`src/rtl/divide_arb_pkg.sv`:
```
// Shared types and constants for the divider arbiter.
package divide_arb_pkg;

   localparam int unsigned F32_WIDTH = 32;
   localparam logic [F32_WIDTH-1:0] F32_QNAN = 32'h7fc00000;

   typedef enum logic [1:0] {
      IDLE   = 2'd0,
      LAUNCH = 2'd1,
      WAIT   = 2'd2,
      RESP   = 2'd3
   } state_t;

   // Operand pair presented to the divider.
   typedef struct packed {
      logic [F32_WIDTH-1:0] num;
      logic [F32_WIDTH-1:0] den;
   } div_ops_t;

endpackage

```
`src/rtl/divide_arbiter_f32_rr_arbiter.sv`:
```
// Round-robin arbiter: first requester at or after ptr, with wraparound.
module rr_arbiter #(
   parameter int unsigned N = 4,
   localparam int unsigned IDX_W = $clog2(N)
) (
   input  logic [N-1:0]     req,
   input  logic [IDX_W-1:0] ptr,
   output logic [N-1:0]     grant,
   output logic [IDX_W-1:0] grant_idx,
   output logic             any
);

   logic [IDX_W-1:0] idx;

   // Scan from the farthest offset down so the offset nearest ptr wins last.
   always_comb begin
      grant_idx = '0;
      any       = 1'b0;
      idx       = '0;
      for (int k = int'(N) - 1; k >= 0; k--) begin
         idx = IDX_W'((int'(ptr) + k) % int'(N));
         if (req[idx]) begin
            any       = 1'b1;
            grant_idx = idx;
         end
      end
      grant = '0;
      if (any) grant[grant_idx] = 1'b1;
   end

endmodule

```
`src/rtl/divide_arbiter_f32.sv`:
```
// Shares one iterative f32 divider between N_REQ requesters.
module divide_arbiter_f32
   import divide_arb_pkg::*;
#(
   parameter int unsigned N_REQ   = 4,
   parameter int unsigned TIMEOUT = 32,
   localparam int unsigned ID_W   = $clog2(N_REQ)
) (
   input  logic                  clk,
   input  logic                  rst,
   input  logic [N_REQ-1:0]      req_valid,
   input  logic [32*N_REQ-1:0]   req_num,
   input  logic [32*N_REQ-1:0]   req_den,
   output logic [N_REQ-1:0]      req_ready,
   output logic                  resp_valid,
   output logic [ID_W-1:0]       resp_id,
   output logic [31:0]           resp_quo,
   output logic                  resp_timeout,
   input  logic                  resp_ready,
   output logic                  div_rst,
   output logic [31:0]           div_num,
   output logic [31:0]           div_den,
   input  logic                  div_rdy,
   input  logic [31:0]           div_quo
);

   localparam int unsigned CNT_W = $clog2(TIMEOUT) + 1;

   state_t           state, state_next;
   logic [ID_W-1:0]  ptr, ptr_next, id_next;
   logic [CNT_W-1:0] cnt, cnt_next;
   logic [31:0]      quo_next;
   logic             tmo_next;
   div_ops_t         ops, ops_next;

   logic [N_REQ-1:0] grant;
   logic [ID_W-1:0]  grant_idx;
   logic             any;
   logic [31:0]      num_arr [N_REQ];
   logic [31:0]      den_arr [N_REQ];

   // Unpack the flat operand buses per requester.
   for (genvar i = 0; i < int'(N_REQ); i++) begin : g_unpack
      assign num_arr[i] = req_num[F32_WIDTH*i +: F32_WIDTH];
      assign den_arr[i] = req_den[F32_WIDTH*i +: F32_WIDTH];
   end

   rr_arbiter #(.N(N_REQ)) u_arb (
      .req       (req_valid),
      .ptr       (ptr),
      .grant     (grant),
      .grant_idx (grant_idx),
      .any       (any)
   );

   assign div_num = ops.num;
   assign div_den = ops.den;

   // Accept pulse only in the IDLE cycle that takes the grant.
   always_comb begin
      req_ready = '0;
      if (state == IDLE) req_ready = grant;
   end

   // Next-state and next-value logic.
   always_comb begin
      state_next = state;
      ptr_next   = ptr;
      cnt_next   = cnt;
      id_next    = resp_id;
      quo_next   = resp_quo;
      tmo_next   = resp_timeout;
      ops_next   = ops;
      case (state)
         IDLE: begin
            if (any) begin
               state_next   = LAUNCH;
               ptr_next     = (grant_idx == ID_W'(N_REQ - 1)) ? '0 : grant_idx + ID_W'(1);
               id_next      = grant_idx;
               ops_next.num = num_arr[grant_idx];
               ops_next.den = den_arr[grant_idx];
            end
         end
         LAUNCH: begin
            state_next = WAIT;
            cnt_next   = '0;
         end
         WAIT: begin
            if (div_rdy) begin
               state_next = RESP;
               quo_next   = div_quo;
               tmo_next   = 1'b0;
            end else if (cnt == CNT_W'(TIMEOUT - 1)) begin
               state_next = RESP;
               quo_next   = F32_QNAN;
               tmo_next   = 1'b1;
            end else begin
               cnt_next = cnt + CNT_W'(1);
            end
         end
         RESP: begin
            if (resp_ready) state_next = IDLE;
         end
         default: state_next = IDLE;
      endcase
   end

   // State and output registers; divider is held in reset outside WAIT.
   always_ff @(posedge clk) begin
      if (rst) begin
         state        <= IDLE;
         ptr          <= '0;
         cnt          <= '0;
         ops          <= '0;
         resp_valid   <= 1'b0;
         resp_id      <= '0;
         resp_quo     <= '0;
         resp_timeout <= 1'b0;
         div_rst      <= 1'b1;
      end else begin
         state        <= state_next;
         ptr          <= ptr_next;
         cnt          <= cnt_next;
         ops          <= ops_next;
         resp_valid   <= (state_next == RESP);
         resp_id      <= id_next;
         resp_quo     <= quo_next;
         resp_timeout <= tmo_next;
         div_rst      <= (state_next != WAIT);
      end
   end

endmodule

```
`config.mk`:
```
export PLATFORM = asap7
export DESIGN_NAME = divide_arbiter_f32
export DESIGN_NICKNAME = d
export VERILOG_FILES = /design/src/rtl/divide_arb_pkg.sv /design/src/rtl/divide_arbiter_f32_rr_arbiter.sv /design/src/rtl/divide_arbiter_f32.sv
export SDC_FILE = /design/constraint.sdc
export NUM_CORES = 1
export LEC_CHECK = 0
export ABC_AREA = 1
export BUFFER_PORTS_ARGS = -buffer_cell BUFx2_ASAP7_75t_R
export CAP_MARGIN = 25
export CORE_AREA = 1 1 21.6 11.6
export CORNER = BC
export CTS_BUF_LIST = BUFx2_ASAP7_75t_R
export CTS_CLUSTER_SIZE = 16
export DETAILED_ROUTE_END_ITERATION = 10
export DIE_AREA = 0 0 22.6 12.6
export PLACE_DENSITY = 0.9
export SKIP_LAST_GASP = 1
export SLEW_MARGIN = 15
export SYNTH_ARGS = -nofsm -noshare
export SYNTH_HDL_FRONTEND = slang
export SYNTH_SLANG_ARGS = --single-unit
```
`constraint.sdc`:
```
# times in ps, capacitances in fF
create_clock -name clk -period 670 [get_ports clk]
set_input_delay 0 -clock clk [delete_from_list [all_inputs] [get_ports clk]]
set_output_delay 0 -clock clk [all_outputs]
set_load 5 [all_outputs]
```
Word level (Yosys, flattened, before mapping). Index checks and enable logic that the tools add are counted.

Flip-flop bits (word level): 111. Input port bits: 296. Output and inout bits: 105. Word-level logic and storage cells: 78.

Add/sub/neg operators: 5. $lt $le $gt $ge: 7. Equal/unequal tests: 9. Muxes and demuxes: 39. Bitwise operators: 1. Reduce and logical (&&, ||, !) cells: 7.

Operator list (count): $mux W32 (6); $bmux W32 S2 (2); $mux W2 (9); $lt A2 B3 Y1 const B (5); $mux W6 (2); $pmux W6 S2 (1); $mux W1 (11); $bmux W1 S2 (4); $eq A2 B2 Y1 const B (4); $mux W4 (2); $pmux W2 S4 (1); $add A6 B1 Y6 const B (1); $eq A6 B5 Y1 const B (1); $ne A2 B2 Y1 const B (3); $add A2 B1 Y2 const B (2); $add A2 B2 Y2 const B (2); $reduce_and A2 Y1 (2); $reduce_bool A2 Y1 (2); $ge A3 B3 Y1 const B (1); $not A2 Y3 (1); $reduce_and A3 Y1 (1); $demux W1 S2 (1); $eq A2 B1 Y1 const B (1); $ge A2 B1 Y1 const B (1); other kinds (2) (2).

Logic depth before layout (Yosys ltp). Gate-level depths: netlist of run 1.

Depth after elaboration: 13. Mapped depth: 14. Gate-level depth less buffers: 12.

Cells and area by module. A second synthesis of run 1 with hierarchy kept.

Cells, all modules: 975. Area, all modules: 110.793 um2.

Modules (own cells, without submodules): divide_arbiter_f32 (times used 1, cells an instance 917, area each 104.991 um2); rr_arbiter (times used 1, cells an instance 58, area each 5.803 um2).

Least setup slack after synthesis of run 1. Ideal clock, no wire load.

Path kind: reg2reg. Start point: reg ptr[0]. End point: reg ops, in the netlist div_den[10]. Library setup time: 14.2 ps. Arrival: 235.4 ps. Path slack: 420.4 ps. Stages on the path, launching flop included: 14. Period minus slack after synthesis: 249.6 ps. Cell sequence: DFFHQNx1 INVx2 NAND2x1 AO21x1 OAI21x1 AND2x2 INVx1 OAI21x1 BUFx3 BUFx6f BUFx4f NAND2x1 NAND3x1 AOI21x1.

Word-level cells in the longest chain between the ends: 11.

Ends and longest elaborated chain: start: declaration (RTL line divide_arbiter_f32.sv:30) `logic [ID_W-1:0] ptr, ptr_next, id_next;`; start signal: assignment (RTL line divide_arbiter_f32.sv:122) `ptr <= ptr_next;`; $add A2 B2 Y2 (RTL line divide_arbiter_f32_rr_arbiter.sv:21) `idx = IDX_W'((int'(ptr) + k) % int'(N));`; $bmux W1 S2 (RTL line divide_arbiter_f32_rr_arbiter.sv:22) `if (req[idx]) begin`; $mux W1 (implied by the code) (RTL line divide_arbiter_f32_rr_arbiter.sv:22); $mux W2 (4 in a row) (RTL line divide_arbiter_f32_rr_arbiter.sv:22); $not A2 Y3 (implied by the code) (RTL line divide_arbiter_f32.sv:81) `ops_next.den = den_arr[grant_idx];`; $bmux W32 S2 (RTL line divide_arbiter_f32.sv:81); $mux W32 (implied by the code) (2 in a row) (RTL line divide_arbiter_f32.sv:81); end signal: assignment (RTL line divide_arbiter_f32.sv:124) `ops <= ops_next;`; end: declaration (RTL line divide_arbiter_f32.sv:34) `div_ops_t ops, ops_next;`.

Parallel ways exist; a longest one is shown, timed or not. The select of a mux whose other input is x is not followed. A chain may end at the register's enable or synchronous reset.

Final worst setup path of run 1.
Start point: reg ptr[0]. End point: reg ops, in the netlist div_num[15].

Word-level cells in the longest chain between the ends: 11.

Ends and longest elaborated chain: $add A2 B2 Y2 (RTL line divide_arbiter_f32_rr_arbiter.sv:21); $bmux W1 S2 (RTL line divide_arbiter_f32_rr_arbiter.sv:22); $mux W1 (implied by the code) (RTL line divide_arbiter_f32_rr_arbiter.sv:22); $mux W2 (4 in a row) (RTL line divide_arbiter_f32_rr_arbiter.sv:22); $not A2 Y3 (implied by the code) (RTL line divide_arbiter_f32.sv:80) `ops_next.num = num_arr[grant_idx];`; $bmux W32 S2 (RTL line divide_arbiter_f32.sv:80); $mux W32 (implied by the code) (2 in a row) (RTL line divide_arbiter_f32.sv:80).

Parallel ways exist; a longest one is shown, timed or not. The select of a mux whose other input is x is not followed.

==> out/qor.yml, run 1 <==
timing:
  setup_viol: 0
  setup_tns_ps: 0
  fin_crit_ps: 572
  slew_headroom_pct: 28.9
  hold_viol: 28
  maxSlewViolCount: 0
  finalCritPeriodShare_pct: 85.4
  holdWs_ps: -20.2
  max_slew.worst_pin.slew_ps: 228
  fmaxAchievable_mhz: 1750
  fin_skew_ps: 7.43
  rsz0062_at_grt: "false"
synthesis:
  yosys_warnings: 1
  ys_ff_latch: 111
  synth_nets: 1311
  synth_flop_cell: "DFFHQNx1"
  yosysUniqueCellTypes: 27
  synth_top_area_share_pct: 28.8
  synthTopCellsByArea: "DFFHQNx1 29%, NAND2x1 13%, AOI21x1 11%"
  synth_cells: 1015
  synth_largest_area_cell: "DFFHQNx1"
  synth_common_cells: "164 x NAND2x1, 163 x INVx1, 111 x DFFHQNx1"
  syn-cell-area_sq_um: 113
  async_reset_ff_share_pct: 0
  post-synth-top-count-cell: "NAND2x1"
  synth-seq-area-share_pct: 28.8
  syn-mean-instance-area_sq_um: 0.111
clocking:
  post-cts-setup-buffers: 0
  clockBufferDepth: 2
  clk_latency_ps: 60
  cts_made_buffers: 9
  cts_sinks: 111
  clk_pin_slew_worst_paths_ps: 49
  cts_tree: "done"
  cts_root_buffer: "BUFx2"
  cts.htree.levels: 3
setup_path:
  critical_path_required_ps: 721
  cp-end-kind: "flop"
  start_kind: "flop"
  cp_data_arrival_time_ps: 623
  crit_path_max_fanout: 22
  path_class: "flop to flop"
floorplanning:
  coreArea_sq_um: 211
  ios: 401
  start_util_pct: 53.3
  rows: 38
  die_height_um: 12.6
  die_area_sq_um: 285
  chipWidth_um: 22.6
cells_and_area:
  drive_gt1_share_pct: 59.3
  nets: 2304
  diodes: 0
  area_growth_pct: 67.1
  regArea_sq_um: 32.4
  multi_input_area_sq_um: 67.3
  fill_cells: 643
global_route:
  grt_overflow: 0
  grt_pass1_vias: 11700
  grt_max_degree: 100
  grt_pass1_wl_mm: 5.76
  grt_usage_pct: 15.7
min_path:
  hold_class: "primary input to flop"
routing:
  num_vias: 14300
  post_drt_wl_per_cell_um: 2.39
  routed_wl_mm: 5.00
  antenna_left: 0
  detail_route.first_pass.iterations: 4
  drt_iter0_markers: 284
  viasPerCell: 6.84
  drc: 0
pwr:
  power.density_nw_per_um2: 14600
  ir_drop_mv: 9.39
  p_leak_nw: 117
flow_run:
  drv_cap: 0
placed_design:
  dpl.hpwl_mm: 2.44
  port_buffers: 400
  gp_congestion: 0.588
status:
  outcome: "finished, violations left"
  violations: "negative hold slack"
report_power, final:
part	internal [mW]	switching (mW)	total, mW
clock	0.0325	0.108	0.140
sequential	0.388	0.0434	0.431
combinational	0.973	1.20	2.17
total	1.39	1.35	2.74
worst max-delay path, stage by stage, from the launching register on:
cell      delay, ps
DFFHQNx1         81
INVx2            32
NAND2x1          25
AND2x2           21
NAND2x1           9
OAI21x1          71
INVx1           117
NAND2x1          34
BUFx3            40
AOI21x1          13
BUFx2            21
AO21x1           18
BUFx2            16
NOR2x1            7
BUFx2            13
BUFx2            12
BUFx2            12
flip-flops by register name, indices dropped and copies added (netlist names):
| signal | count |
|---|---|
| resp_id | 2 |
| div_rst | 1 |
| resp_quo | 32 |
| ptr | 2 |
| state | 2 |
| resp_valid | 1 |
| cnt | 6 |
| div_num | 32 |
| resp_timeout | 1 |
| div_den | 32 |
repair_timing:
item                                   CTS  global route
gates resized for setup                  0             0
endpoints found under the hold margin  100            75
hold buffers                           291           350
path summary, 6_finish.rpt:
check,startpoint,to,slack [ps],cells after the start
setup / recovery,ptr[0],div_num[15],98,16
hold / removal,req_den[77],div_den[13],-20,6
setup reg to reg,ptr[0],div_num[15],98,16
hold reg to reg,cnt[1],cnt[1],43,1
metrics by stage:
stage                     total power, mW  cells  worst slack (ps)  utilization, %  cell area (sq um)
final                                2.74   2089              98.0            89.1                188
after global routing                 2.79   2089              94.8            89.1                188
after CTS                            2.28   1739               139            77.0                163
after detailed placement             1.97   1432               194            65.9                139
after global placement               1.95   1432               205            65.9                139
after floorplan                      1.79   1015               420               -                113
cell families (layout without fill, tap and decap cells):
family                 after synthesis  after routing  synth area share, %
flip-flops                         111            111                 28.8
XOR/XNOR                             2              2                0.285
buffers and inverters              232           1230                 11.4
AND/OR/NAND/NOR                    341            341                 27.3
AO/OA/AOI/OAI                      329            329                 32.2
layout make-up:
| class | instances | share of cell area [%] |
|---|---|---|
| clock buffers | 9 | 0.349 |
| clock inverters | 7 | 0.806 |
| inverters | 164 | 3.82 |
| well taps | 76 | 1.18 |
| repair buffers | 1050 | 40.8 |
| multi-input cells | 672 | 35.8 |
| flip-flops and latches | 111 | 17.2 |
cells in the final DEF (no fill, tap or decap), types with 2 or more instances in the layout:
| cell type | count |
|---|---|
| BUFx3 | 7 |
| NOR2x2 | 3 |
| NAND2x2 | 2 |
| INVx6 | 2 |
| AOI21x1 | 108 |
| INVx1 | 163 |
| DFFHQNx1 | 111 |
| NAND3x1 | 8 |
| OA211x2 | 4 |
| AND3x1 | 33 |
| OR2x2 | 12 |
| NAND2x1 | 164 |
| AO22x1 | 23 |
| BUFx6f | 2 |
| OAI21x1 | 79 |
| NOR2x1 | 67 |
| INVx2 | 2 |
| AND2x2 | 51 |
| AO21x1 | 62 |
| BUFx2 | 1050 |
| OA21x2 | 51 |
routing by layer:
metal / global-route usage (%) / wire length [um]
M5: 8.47 / 481
M3: 33.3 / 2580
M7: 0 / 0
M6: 0.0433 / 0
M4: 6.14 / 672
M2: 29.0 / 1270
Power figures use the tool's default switching activity.
==> run 2, diff against run 1 <==
Settings changed: CORE_AREA 1 1 21.6 11.6 to 1 1 21.4 11.5, DIE_AREA 0 0 22.6 12.6 to 0 0 22.4 12.5, PLACE_DENSITY 0.9 to 0.91, SYNTH_HIERARCHICAL from default to 1, SYNTH_MINIMUM_KEEP_SIZE from default to 0.
==> out/qor.yml, run 2 <==
timing:
  maxSlewViolCount: 54
  max_slew.worst_pin.slew_ps: 374
  finalCritPeriodShare_pct: 76.4
  rsz0062_at_grt: "false"
  fin_skew_ps: 7.01
  setup_viol: 0
  hold_viol: 0
  setup_ws_ps: 158
  setup_tns_ps: 0
  slew_headroom_pct: -16.7
  holdWs_ps: 1.15
  fmaxAchievable_mhz: 1950
  fin_crit_ps: 512
floorplanning:
  start_util_pct: 53.0
  coreArea_sq_um: 209
  die_area_sq_um: 280
  rows: 38
  chipWidth_um: 22.4
  ios: 401
  die_height_um: 12.5
setup_path:
  crit_path_max_fanout: 130
  cp_slowest_cell: "INVx1"
  slowest_delay_ps: 54
  cp_data_arrival_time_ps: 560
  start_kind: "flop"
  r2r_start: "ptr[0]"
  cpMostUsedCell: "BUFx2"
  critical_path_required_ps: 719
  cp-end-kind: "flop"
  crit_start: "ptr[0]"
  path_class: "flop to flop"
  critical_path.cell_chain: "INVx1, INVx2, NAND2x1, AOI21x1, NOR2x1, INVx1, OAI21x1, NAND2x2, NAND2x2, BUFx6f, OA21x2, OA21x2, BUFx2, NOR2x1, BUFx2, AOI21x1, BUFx2"
synthesis:
  synth-seq-area-share_pct: 29.2
  post-synth-top-count-cell: "OA21x2"
  synth_flop_cell: "DFFHQNx1"
  ys_ff_latch: 111
  synth_cells: 975
  synth_comb_area_leader: "compound AO/OA/AOI/OAI gates"
  synthAdderAreaFrac_pct: 0
  synth_xor_area_share_pct: 0.461
  yosys.area_share.simple_pct: 14.9
  synth_common_cells: "210 x OA21x2, 140 x AOI21x1, 132 x INVx1"
  syn-cell-area_sq_um: 111
  yosys_warnings: 33
  synth_top_area_share_pct: 29.2
  synth_largest_area_cell: "DFFHQNx1"
  synthTopCellsByArea: "DFFHQNx1 29%, OA21x2 19%, AOI21x1 15%"
  yosysUniqueCellTypes: 24
  async_reset_ff_share_pct: 0
  synth_compound_area_share_pct: 43.9
  synth_nets: 1271
  syn-mean-instance-area_sq_um: 0.114
clocking:
  cts_resized: 0
  clk_pin_slew_worst_paths_ps: 46
  clockBufferDepth: 2
  cts_sinks: 111
  cts_root_buffer: "BUFx2"
  cts_made_buffers: 9
  cts_tree: "done"
  clk_latency_ps: 56
  cts.htree.levels: 3
routing:
  detail_route.first_pass.iterations: 4
  drt_iter0_markers: 312
  drc: 0
  viasPerCell: 7.07
  routed_wl_mm: 4.63
  antenna_left: 0
  num_vias: 13500
  post_drt_wl_per_cell_um: 2.42
global_route:
  grt_usage_pct: 15.9
  grt_overflow: 0
  grt_pass1_wl_mm: 5.66
  grt_pass1_vias: 11200
  grt_max_degree: 131
cells_and_area:
  nets: 2129
  drive_gt1_share_pct: 65.4
  fill_cells: 650
  layout_commonest_cell: "BUFx2"
  layout_common_cells: "927 x BUFx2, 210 x OA21x2, 140 x AOI21x1"
  area_growth_pct: 58.7
  diodes: 0
flow_run:
  drv_cap: 0
placed_design:
  gp_congestion: 0.594
  dpl.hpwl_mm: 2.46
  pre_cts_ws_ps: 232
  port_buffers: 400
status:
  outcome: "finished, violations left"
  violations: "max-slew violations"
pwr:
  power.density_nw_per_um2: 15900
  ir_drop_mv: 7.63
  power.total_mw: 2.79
  p_leak_nw: 106
min_path:
  min-delay-start: "div_quo[12]"
  hold_class: "primary input to flop"
==> run 2: worst max-delay path, delay by kind of cell, from the launching register on <==
| kind | cells | cell delay (ps) |
|---|---|---|
| DFF | 1 | 44 |
| and+or+nand+nor | 5 | 74 |
| AOI/OAI and AO/OA | 5 | 102 |
| buffers and inverters | 7 | 165 |
==> run 2: report_power, final <==
group / internal (mW) / switching, mW
sequential: 0.396 / 0.0533
clock: 0.0283 / 0.0971
combinational: 1.11 / 1.10
total: 1.54 / 1.25
==> run 2: final cells by class <==
class / count / area, sq um / area share [%]
repair buffers: 925 / 68.1 / 38.7
multi-input cells: 650 / 65.7 / 37.4
clock inverters: 7 / 0.700 / 0.398
well taps: 76 / 2.22 / 1.26
clock buffers: 9 / 0.656 / 0.373
inverters: 136 / 6.05 / 3.44
flip-flops and latches: 111 / 32.4 / 18.4
==> run 2: through the flow <==
stage | cells | cell area (sq um) | utilization [%]
floorplan | 975 | 111 | -
global placement | 1378 | 136 | 65.1
detailed placement | 1380 | 137 | 65.4
CTS | 1678 | 159 | 75.9
global route | 1914 | 176 | 84.2
finish | 1914 | 176 | 84.2
==> run 2: timing repair <==
action,in CTS,in global routing
setup endpoints to repair,0,0
endpoints found under the hold margin,106,73
hold buffers,282,236
setup buffers,0,0
==> run 2: metal layers <==
layer | track usage [%] | wire, um | vias to the layer above
M6 | 0 | 0 | 0
M2 | 32.9 | 1310 | 6823
M1 | - | - | 4907
M3 | 31.4 | 2210 | 1473
M7 | 0 | 0 | -
M5 | 5.75 | 351 | 0
M4 | 7.63 | 754 | 337
==> run 2: path summary, 6_finish.rpt <==
path / endpoint / slack, ps / depth (start not counted)
hold / removal: resp_quo[12] / 1 / 7
setup reg to reg: div_num[25] / 158 / 17
hold reg to reg: resp_quo[30] / 38 / 1
setup / recovery: div_num[25] / 158 / 17
==> run 2: logic make-up (layout without fill, tap and decap cells) <==
kind of cell    Yosys count  after routing
flops                   111            111
xor+xnor                  3              3
simple gates            179            179
buf+inv                 214           1077
compound gates          468            468
